File: config.mk
export PLATFORM = asap7
export DESIGN_NAME = debug_unit
export DESIGN_NICKNAME = d
export VERILOG_FILES = /design/src/rtl/debug_pkg.sv /design/src/rtl/debug_tx_serializer.sv /design/src/rtl/debug_unit.sv
export SDC_FILE = /design/constraint.sdc
export NUM_CORES = 1
export LEC_CHECK = 0
export BUFFER_PORTS_ARGS = -buffer_cell BUFx4_ASAP7_75t_R
export CAP_MARGIN = 20
export CORE_MARGIN = 2.5
export CORE_UTILIZATION = 48
export CORNER = TC
export DETAILED_ROUTE_END_ITERATION = 8
export GPL_ROUTABILITY_DRIVEN = 1
export PLACE_DENSITY = 0.9
export SYNTH_ARGS = -nofsm -noshare
export SYNTH_HDL_FRONTEND = slang
export SYNTH_SLANG_ARGS = --single-unit
File: constraint.sdc
# times in ps, capacitances in fF
create_clock -name clk -period 420 [get_ports clk]
set_input_delay 84 -clock clk [delete_from_list [all_inputs] [get_ports clk]]
set_output_delay 84 -clock clk [all_outputs]
set_load 2 [all_outputs]
File: src/rtl/debug_pkg.sv
// Shared constants, FSM encoding and frame sizing for the pipeline debug unit.
// DEBUG_CYCLE_COUNT_EN appends a 32-bit enabled-cycle counter word to every frame.
package debug_pkg;

  localparam logic [7:0] DBG_CMD_RUN  = 8'h63;
  localparam logic [7:0] DBG_CMD_STEP = 8'h73;
  localparam logic [7:0] DBG_CMD_READ = 8'h72;

  localparam logic [5:0] DBG_HALT_OPCODE = 6'b111111;

  typedef enum logic [2:0] {
    ST_IDLE,
    ST_RUN,
    ST_STEP,
    ST_SEND_LOAD,
    ST_SEND_WAIT
  } dbg_state_t;

  function automatic int frame_bytes(input int nwords);
`ifdef DEBUG_CYCLE_COUNT_EN
    return 4 * (nwords + 1);
`else
    return 4 * nwords;
`endif
  endfunction

endpackage

File: src/rtl/debug_tx_serializer.sv
// Byte index counter and byte mux over the snapshot (plus cycle count word
// when DEBUG_CYCLE_COUNT_EN is defined); word 0 first, LSB byte first.
module debug_tx_serializer
  import debug_pkg::*;
#(
  parameter int NWORDS = 8
) (
  input  logic                  clk,
  input  logic                  reset,
  input  logic                  advance,
  input  logic [32*NWORDS-1:0]  snapshot,
`ifdef DEBUG_CYCLE_COUNT_EN
  input  logic [31:0]           cycle_count,
`endif
  output logic [7:0]            tx_byte,
  output logic                  last
);

  localparam int FB = frame_bytes(NWORDS);
  localparam int IW = $clog2(FB);

  logic [IW-1:0]   idx;
  logic [8*FB-1:0] frame;

`ifdef DEBUG_CYCLE_COUNT_EN
  assign frame = {cycle_count, snapshot};
`else
  assign frame = snapshot;
`endif

  assign last    = (idx == IW'(FB - 1));
  // base built by concatenation so the byte offset is not truncated to IW bits
  assign tx_byte = frame[{idx, 3'b000} +: 8];

  always_ff @(posedge clk or negedge reset) begin
    if (!reset) begin
      idx <= '0;
    end else if (advance) begin
      idx <= last ? '0 : idx + 1'b1;
    end
  end

endmodule

File: src/rtl/debug_unit.sv
// Host debug controller: UART commands gate the pipeline enable, then the
// snapshot is streamed back byte by byte. DEBUG_CYCLE_COUNT_EN adds a count word.
//
// state        | meaning
// IDLE         | waiting for a command byte
// RUN          | pipeline enabled until the halt opcode is fetched
// STEP         | pipeline enabled for a single cycle
// SEND_LOAD    | present next frame byte and pulse tx_start
// SEND_WAIT    | hold the byte until the UART reports tx_done
module debug_unit
  import debug_pkg::*;
#(
  parameter int          NWORDS      = 8,
  parameter logic [5:0]  HALT_OPCODE = DBG_HALT_OPCODE,
  parameter logic [7:0]  CMD_RUN     = DBG_CMD_RUN,
  parameter logic [7:0]  CMD_STEP    = DBG_CMD_STEP,
  parameter logic [7:0]  CMD_READ    = DBG_CMD_READ
) (
  input  logic                  clk,
  input  logic                  reset,
  input  logic [7:0]            rx_data,
  input  logic                  rx_done,
  input  logic                  tx_done,
  input  logic [32*NWORDS-1:0]  snapshot,
  input  logic [31:0]           instruction_IF,
  output logic                  tx_start,
  output logic [7:0]            tx_data,
  output logic                  pipe_en,
  output logic                  halted,
  output logic                  busy
);

  dbg_state_t state;
  logic       halt_seen;
  logic       advance;
  logic [7:0] ser_byte;
  logic       ser_last;
  logic       unused_instr;

  assign halt_seen    = (instruction_IF[31:26] == HALT_OPCODE);
  assign unused_instr = ^instruction_IF[25:0];
  assign busy         = (state != ST_IDLE);
  assign advance      = (state == ST_SEND_WAIT) && tx_done;

`ifdef DEBUG_CYCLE_COUNT_EN
  logic [31:0] cycle_count;

  always_ff @(posedge clk or negedge reset) begin
    if (!reset) begin
      cycle_count <= '0;
    end else if (pipe_en) begin
      cycle_count <= cycle_count + 32'd1;
    end
  end
`endif

  debug_tx_serializer #(
    .NWORDS(NWORDS)
  ) u_ser (
    .clk        (clk),
    .reset      (reset),
    .advance    (advance),
    .snapshot   (snapshot),
`ifdef DEBUG_CYCLE_COUNT_EN
    .cycle_count(cycle_count),
`endif
    .tx_byte    (ser_byte),
    .last       (ser_last)
  );

  always_ff @(posedge clk or negedge reset) begin
    if (!reset) begin
      state    <= ST_IDLE;
      pipe_en  <= 1'b0;
      halted   <= 1'b0;
      tx_start <= 1'b0;
      tx_data  <= 8'h00;
    end else begin
      tx_start <= 1'b0;
      case (state)
        ST_IDLE: begin
          if (rx_done) begin
            if (rx_data == CMD_RUN && !halted) begin
              state   <= ST_RUN;
              pipe_en <= 1'b1;
            end else if (rx_data == CMD_STEP && !halted) begin
              state   <= ST_STEP;
              pipe_en <= 1'b1;
            end else if (rx_data == CMD_READ || rx_data == CMD_RUN ||
                         rx_data == CMD_STEP) begin
              state <= ST_SEND_LOAD;
            end
          end
        end
        ST_RUN: begin
          // the halting fetch is still clocked into the pipeline this cycle
          if (pipe_en && halt_seen) begin
            pipe_en <= 1'b0;
            halted  <= 1'b1;
            state   <= ST_SEND_LOAD;
          end
        end
        ST_STEP: begin
          pipe_en <= 1'b0;
          if (halt_seen) halted <= 1'b1;
          state <= ST_SEND_LOAD;
        end
        ST_SEND_LOAD: begin
          tx_data  <= ser_byte;
          tx_start <= 1'b1;
          state    <= ST_SEND_WAIT;
        end
        ST_SEND_WAIT: begin
          if (tx_done) state <= ser_last ? ST_IDLE : ST_SEND_LOAD;
        end
        default: begin
          state   <= ST_IDLE;
          pipe_en <= 1'b0;
        end
      endcase
    end
  end

endmodule
# Yosys cells after proc, flatten, opt, wreduce, memory -nomap -nowiden
# Cells that the tools add are included.
[totals] ff_bits=19 in_bits=300 out_inout_bits=12 elab_cells=56
[classes] n_addsub=1 eq_ne=15 shifts=1 n_mux=18 bitwise_logic=1 n_reduce_logical=14
[ops] operator="variable part select 256 x 9 -> 8 bit" n=1
[ops] operator="== test 8 x 7 -> 1 bit, second input constant" n=3
[ops] operator="two-way mux 3 bit" n=6
[ops] operator="case mux 3 bit (5 select lines)" n=1
[ops] operator="!= test 2 bit, second input constant" n=4
[ops] operator="AND reduction 4 bit" n=2
[ops] operator="two-way mux 1 bit" n=7
[ops] operator="== test 3 x 2 -> 1 bit, second input constant" n=2
[ops] operator="== test 6 bit, second input constant" n=1
[ops] operator="adder 5 x 1 -> 5 bit, second input constant" n=1
[ops] operator="== test 5 bit, second input constant" n=1
[ops] operator="two-way mux 5 bit" n=1
[ops] operator="logical AND 1 bit" n=4
[ops] operator="!= test 4 bit, second input constant" n=1
[ops] operator="== test 3 x 1 -> 1 bit, second input constant" n=1
[ops] operator="== test 3 bit, second input constant" n=1
[ops] operator="logical NOT 3 bit" n=1
[ops] operator="!= test 3 bit, second input constant" n=1
[ops] operator="case mux 1 bit (3 select lines)" n=1
[ops] operator="AND reduction 3 bit" n=1
[ops] operator="nonzero test 3 bit" n=1
[ops] operator="logical OR 1 bit" n=2
[ops] operator="two-way mux 2 bit" n=1
[ops] operator="case mux 1 bit (2 select lines)" n=1
[ops] operator="4 further kinds" n=4

# Longest topological paths before layout
[depth] word_depth=8 mapped_depth=9 ltp_nobuf=6

# Hierarchy
# From an unflattened synthesis, not the netlist that was laid out.
[hier_totals] cells_unflattened=583 hier_area_um2=60.901
[by_module_without_submodules] mod="debug_tx_serializer" n_inst=1 cells_each=497 area_each_um2=49.557 seq_area_each_um2=1.895
[by_module_without_submodules] mod="debug_unit" n_inst=1 cells_each=86 area_each_um2=11.343 seq_area_each_um2=5.307

# Worst setup path before layout
# Ideal clock, no wire load.
[synth_timing] path_kind="register to register" from="reg u_ser.idx[1]" to="reg tx_data[7]" setup_ps=23.2 arrival_time_ps=264.0 required_time_ps=396.8 setup_slack_ps=132.8 stages_incl_launch_ff=8 n_path_buf=1 period_less_slack_ps=287.2 path_cell_list="DFFASRHQNx1 > INVx1 > AND2x2 > BUFx2 > AO33x2 > OA21x2 > OA33x2 > AOI21x1"
[synth_between] elab_chain_len=1
[synth_lines] item="start: declaration" line="debug_tx_serializer.sv:22" source="logic [IW-1:0] idx;"
[synth_lines] item="start signal: assignment" line="debug_tx_serializer.sv:39" source="idx <= last ? '0 : idx + 1'b1;"
[synth_lines] item="variable part select 256 x 9 -> 8 bit" line="debug_tx_serializer.sv:33" source="assign tx_byte = frame[{idx, 3'b000} +: 8];"
[synth_lines] item="end signal: assignment" line="debug_unit.sv:109" source="tx_data <= ser_byte;"
[synth_lines] item="end: declaration" line="debug_unit.sv:27" source="output logic [7:0] tx_data,"
# No other way between the ends.
# A chain may end at the register's enable or synchronous reset.

# Worst setup path in the final report
[layout_timing] from="reg u_ser.idx[1]" to="reg tx_data[5]"
# Same word-level chain as after synthesis.

==> results_tabular.tex <==
\begin{tabular}{lr}
\hline
Metric & Value \\
\hline
\multicolumn{2}{l}{\textbf{Outcome}} \\
Outcome & completed \\
\multicolumn{2}{l}{\textbf{Floorplanning}} \\
Die W & 15.75 um \\
Placeable core region & 112.6 sq um \\
Starting Density & 49.30\% \\
Die Y & 15.75 um \\
Num rows & 39 \\
Ports placed on the boundary & 312 \\
Die area & 248.2 sq um \\
\multicolumn{2}{l}{\textbf{Place}} \\
Worst setup timing slack at the placement stage & 43.72 ps \\
Cell area reported after detailed placement & 84.32 sq um \\
Estimated wirelength of the detail-placed design & 2040 um \\
Total of buffers placed on input and output ports & 285 \\
Routability-driven placement congestion ratio & 0.5552 \\
\multicolumn{2}{l}{\textbf{Synth}} \\
Flops \& latches, synth & 19 \\
Average cell area after synthesis & 0.1074 sq um \\
Seq/Total Area, Yosys & 12.98\% \\
Synth warnings & 1 \\
Share of async-settable or async-resettable flops after synthesis & 100.0\% \\
Top FF cell, synth & DFFASRHQNx1 \\
Cell Area, Synth & 55.51 sq um \\
Gate count after technology mapping & 517 \\
Synth cell types & 35 \\
\multicolumn{2}{l}{\textbf{Finish}} \\
Diode insertion count for antenna repair & 0 \\
Nets@finish & 1,087 \\
Final cell utilization of the core & 75.34\% \\
Final Instance Area & 84.83 sq um \\
Layout-stage area growth over the synthesis result & 52.82\% \\
FILL cells & 603 \\
Share of post-route cells with drive strength above 1 & 57.89\% \\
Most frequent cells in the layout & 288 x BUFx4, 98 x NAND2x1, 51 x AND2x2, 45 x AO21x1 \\
Most common cell after layout, fill and taps aside & BUFx4 \\
\multicolumn{2}{l}{\textbf{Routing}} \\
Amount of wire on M3 after detailed routing & 884 um \\
Post-detailed-route DRC marker count & 0 \\
Post-DR wirelength/cell & 2.778 um \\
Overall via count from detail\_route & 6,355 \\
Ratio of routed vias to standard cells & 7.355 \\
Number of DRC markers in iteration 0 & 266 \\
Routed Wire Length & 2400 um \\
DR WL M4 & 513 um \\
Routed length on M2 & 657 um \\
Drt pass-1 iters & 4 \\
Remaining antenna violation count & 0 \\
\multicolumn{2}{l}{\textbf{Timing}} \\
Setup WS post-layout & 48.56 ps \\
Hold violation total from the final report & 0 \\
Relative slew margins & 41.25\% \\
Total negative setup slack & 0 ps \\
Final period utilization & 88.44\% \\
Slew Viols, Final & 0 \\
Clock period minus worst slack & 371.4 ps \\
Final count of negative-setup-slack endpoints & 0 \\
Worst clock skew & 3.031 ps \\
Minimum hold slack & 33.11 ps \\
Tightest Pin Transition & 188.0 ps \\
Unrepaired setup endpoints after global routing & false \\
Timing-limited maximum frequency & 2692 MHz \\
\multicolumn{2}{l}{\textbf{CTS}} \\
Number of buffers inserted to repair setup after CTS & 0 \\
Clock slew seen by the registers of the worst setup and hold paths & 22 ps \\
Number of buffers on the longest clock path & 2 \\
Clock tree root buffer cell & BUFx4 \\
Clock tree from TritonCTS & done \\
Clock H-tree levels & 1 \\
Number of sinks driven by the clock tree & 19 \\
Hold-fix buffers, CTS & 0 \\
Resized Gates After CTS & 0 \\
Total clock buffers created by CTS & 3 \\
Source-to-sink clock delay at the later pin of the worst-skew pair & 53 ps \\
\multicolumn{2}{l}{\textbf{Global routing}} \\
Largest net degree at the start of global routing & 115 \\
Wire length of the first global-routing pass & 3376 um \\
Number of global-route vias before repair & 5,909 \\
Total global routing track utilization & 10.87\% \\
GRT Residual Overflow & 0 \\
\multicolumn{2}{l}{\textbf{Critical path}} \\
Crit path cell chain & BUFx3, NOR2x1, OA211x2, OR4x1, AO32x1, NOR2x1 \\
Crit end category & flop \\
CP Max Fanout & 51 \\
Most repeated library cell on the critical path & NOR2x1 \\
Critical-path top delay cell & NOR2x1 \\
Critical path data required time & 457 ps \\
Cell class contributing the biggest share of worst-path delay & simple AND/OR/NAND/NOR gates \\
Delay of the slowest critical-path stage & 75 ps \\
CP bufs+invs & 1 \\
Launching element type of the critical path & flop \\
Worst path arrival time & 408 ps \\
Classification of the worst setup path & reg -> reg \\
\multicolumn{2}{l}{\textbf{Min path}} \\
Type of the tightest min-delay check & in -> async \\
\multicolumn{2}{l}{\textbf{Power and ir drop}} \\
Clock group share of total power & 4.2\% \\
Register share of total power & 12.0\% \\
Standby leakage power & 0.07602 uW \\
Worst VDD drop & 7.900 mV \\
Switching Share & 46.29\% \\
Net switching component of the power & 441.5 uW \\
Power density relative to cell area & 11,240 nW/um\^{}2 \\
Combinational share of power & 83.8\% \\
Cell internal pwr & 512.2 uW \\
\multicolumn{2}{l}{\textbf{Job}} \\
Max capacitance violation total & 0 \\
\hline
\end{tabular}
final cells by class:
class,count,area [sq um],share of cell area (%)
tie cells,19,0.8311,0.9797
repair buffers,294,30.05,35.42
inverters,46,2.070,2.441
multi-input cells,404,41.89,49.38
flip-flops and latches,19,7.203,8.491
clock buffers,4,0.5103,0.6016
well taps,78,2.274,2.681
synthesized netlist by cell type (14+ instances only):
library cell	instances	area, sq um
AO21x1	45	3.937
BUFx2	23	1.677
OA211x2	44	5.132
NAND2x1	98	8.573
AO221x1	14	2.041
AO33x2	18	2.624
OR2x2	21	1.837
AND2x2	51	4.461
AOI21x1	14	1.633
INVx1	44	1.925
DFFASRHQNx1	19	7.203
BUFx3	17	1.487
routing by layer:
layer	track usage (%)	part of all wire (%)	up-vias
M7	0	0	-
M6	0	0	0
M5	8.456	14	2
M4	9.258	21	182
M3	17.21	37	669
M2	19.78	27	3125
M1	-	-	2377
power groups by stage:
| stage | Sequential (uW) | Clock (uW) | Combinational, uW |
|---|---|---|---|
| floorplan | 104 | 0 | 690 |
| global placement | 114 | 0 | 784 |
| detailed placement | 115 | 0 | 793 |
| CTS | 114 | 40.4 | 795 |
| global route | 116 | 42.4 | 832 |
| finish | 114 | 40.5 | 799 |
path summary, 6_finish.rpt:
path                               from      endpoint  slack [ps]  cells past startpoint
min                               reset        halted          33                      1
max reg2reg                u_ser.idx[1]    tx_data[5]          49                      6
min reg2reg                     pipe_en       pipe_en          64                      1
min in group clk                tx_done  u_ser.idx[0]          62                      3
max in group asynchronous         reset      state[2]         368                      1
max                        u_ser.idx[1]    tx_data[5]          49                      6
through the flow:
stage / std cells / power [uW]
6_report: 864 / 953.8
5_1_grt: 864 / 990.6
4_1_cts: 864 / 949.0
3_5_place_dp: 860 / 908.3
3_3_place_gp: 860 / 898.3
2_1_floorplan: 535 / 793.3
state kept, by name, indices dropped and copies added (netlist names):
| name | flops |
|---|---|
| tx_data | 8 |
| u_ser.idx | 5 |
| state | 3 |
| halted | 1 |
| pipe_en | 1 |
| tx_start | 1 |
logic make-up after synthesis:
| family | share of synthesized area (%) |
|---|---|
| AND/OR/NAND/NOR | 34.52 |
| AO/OA/AOI/OAI | 39.51 |
| buffers and inverters | 11.48 |
| flip-flops | 12.98 |
| XOR/XNOR | 1.445 |
| other | 0.07880 |
(Power assumes the default switching activity.)
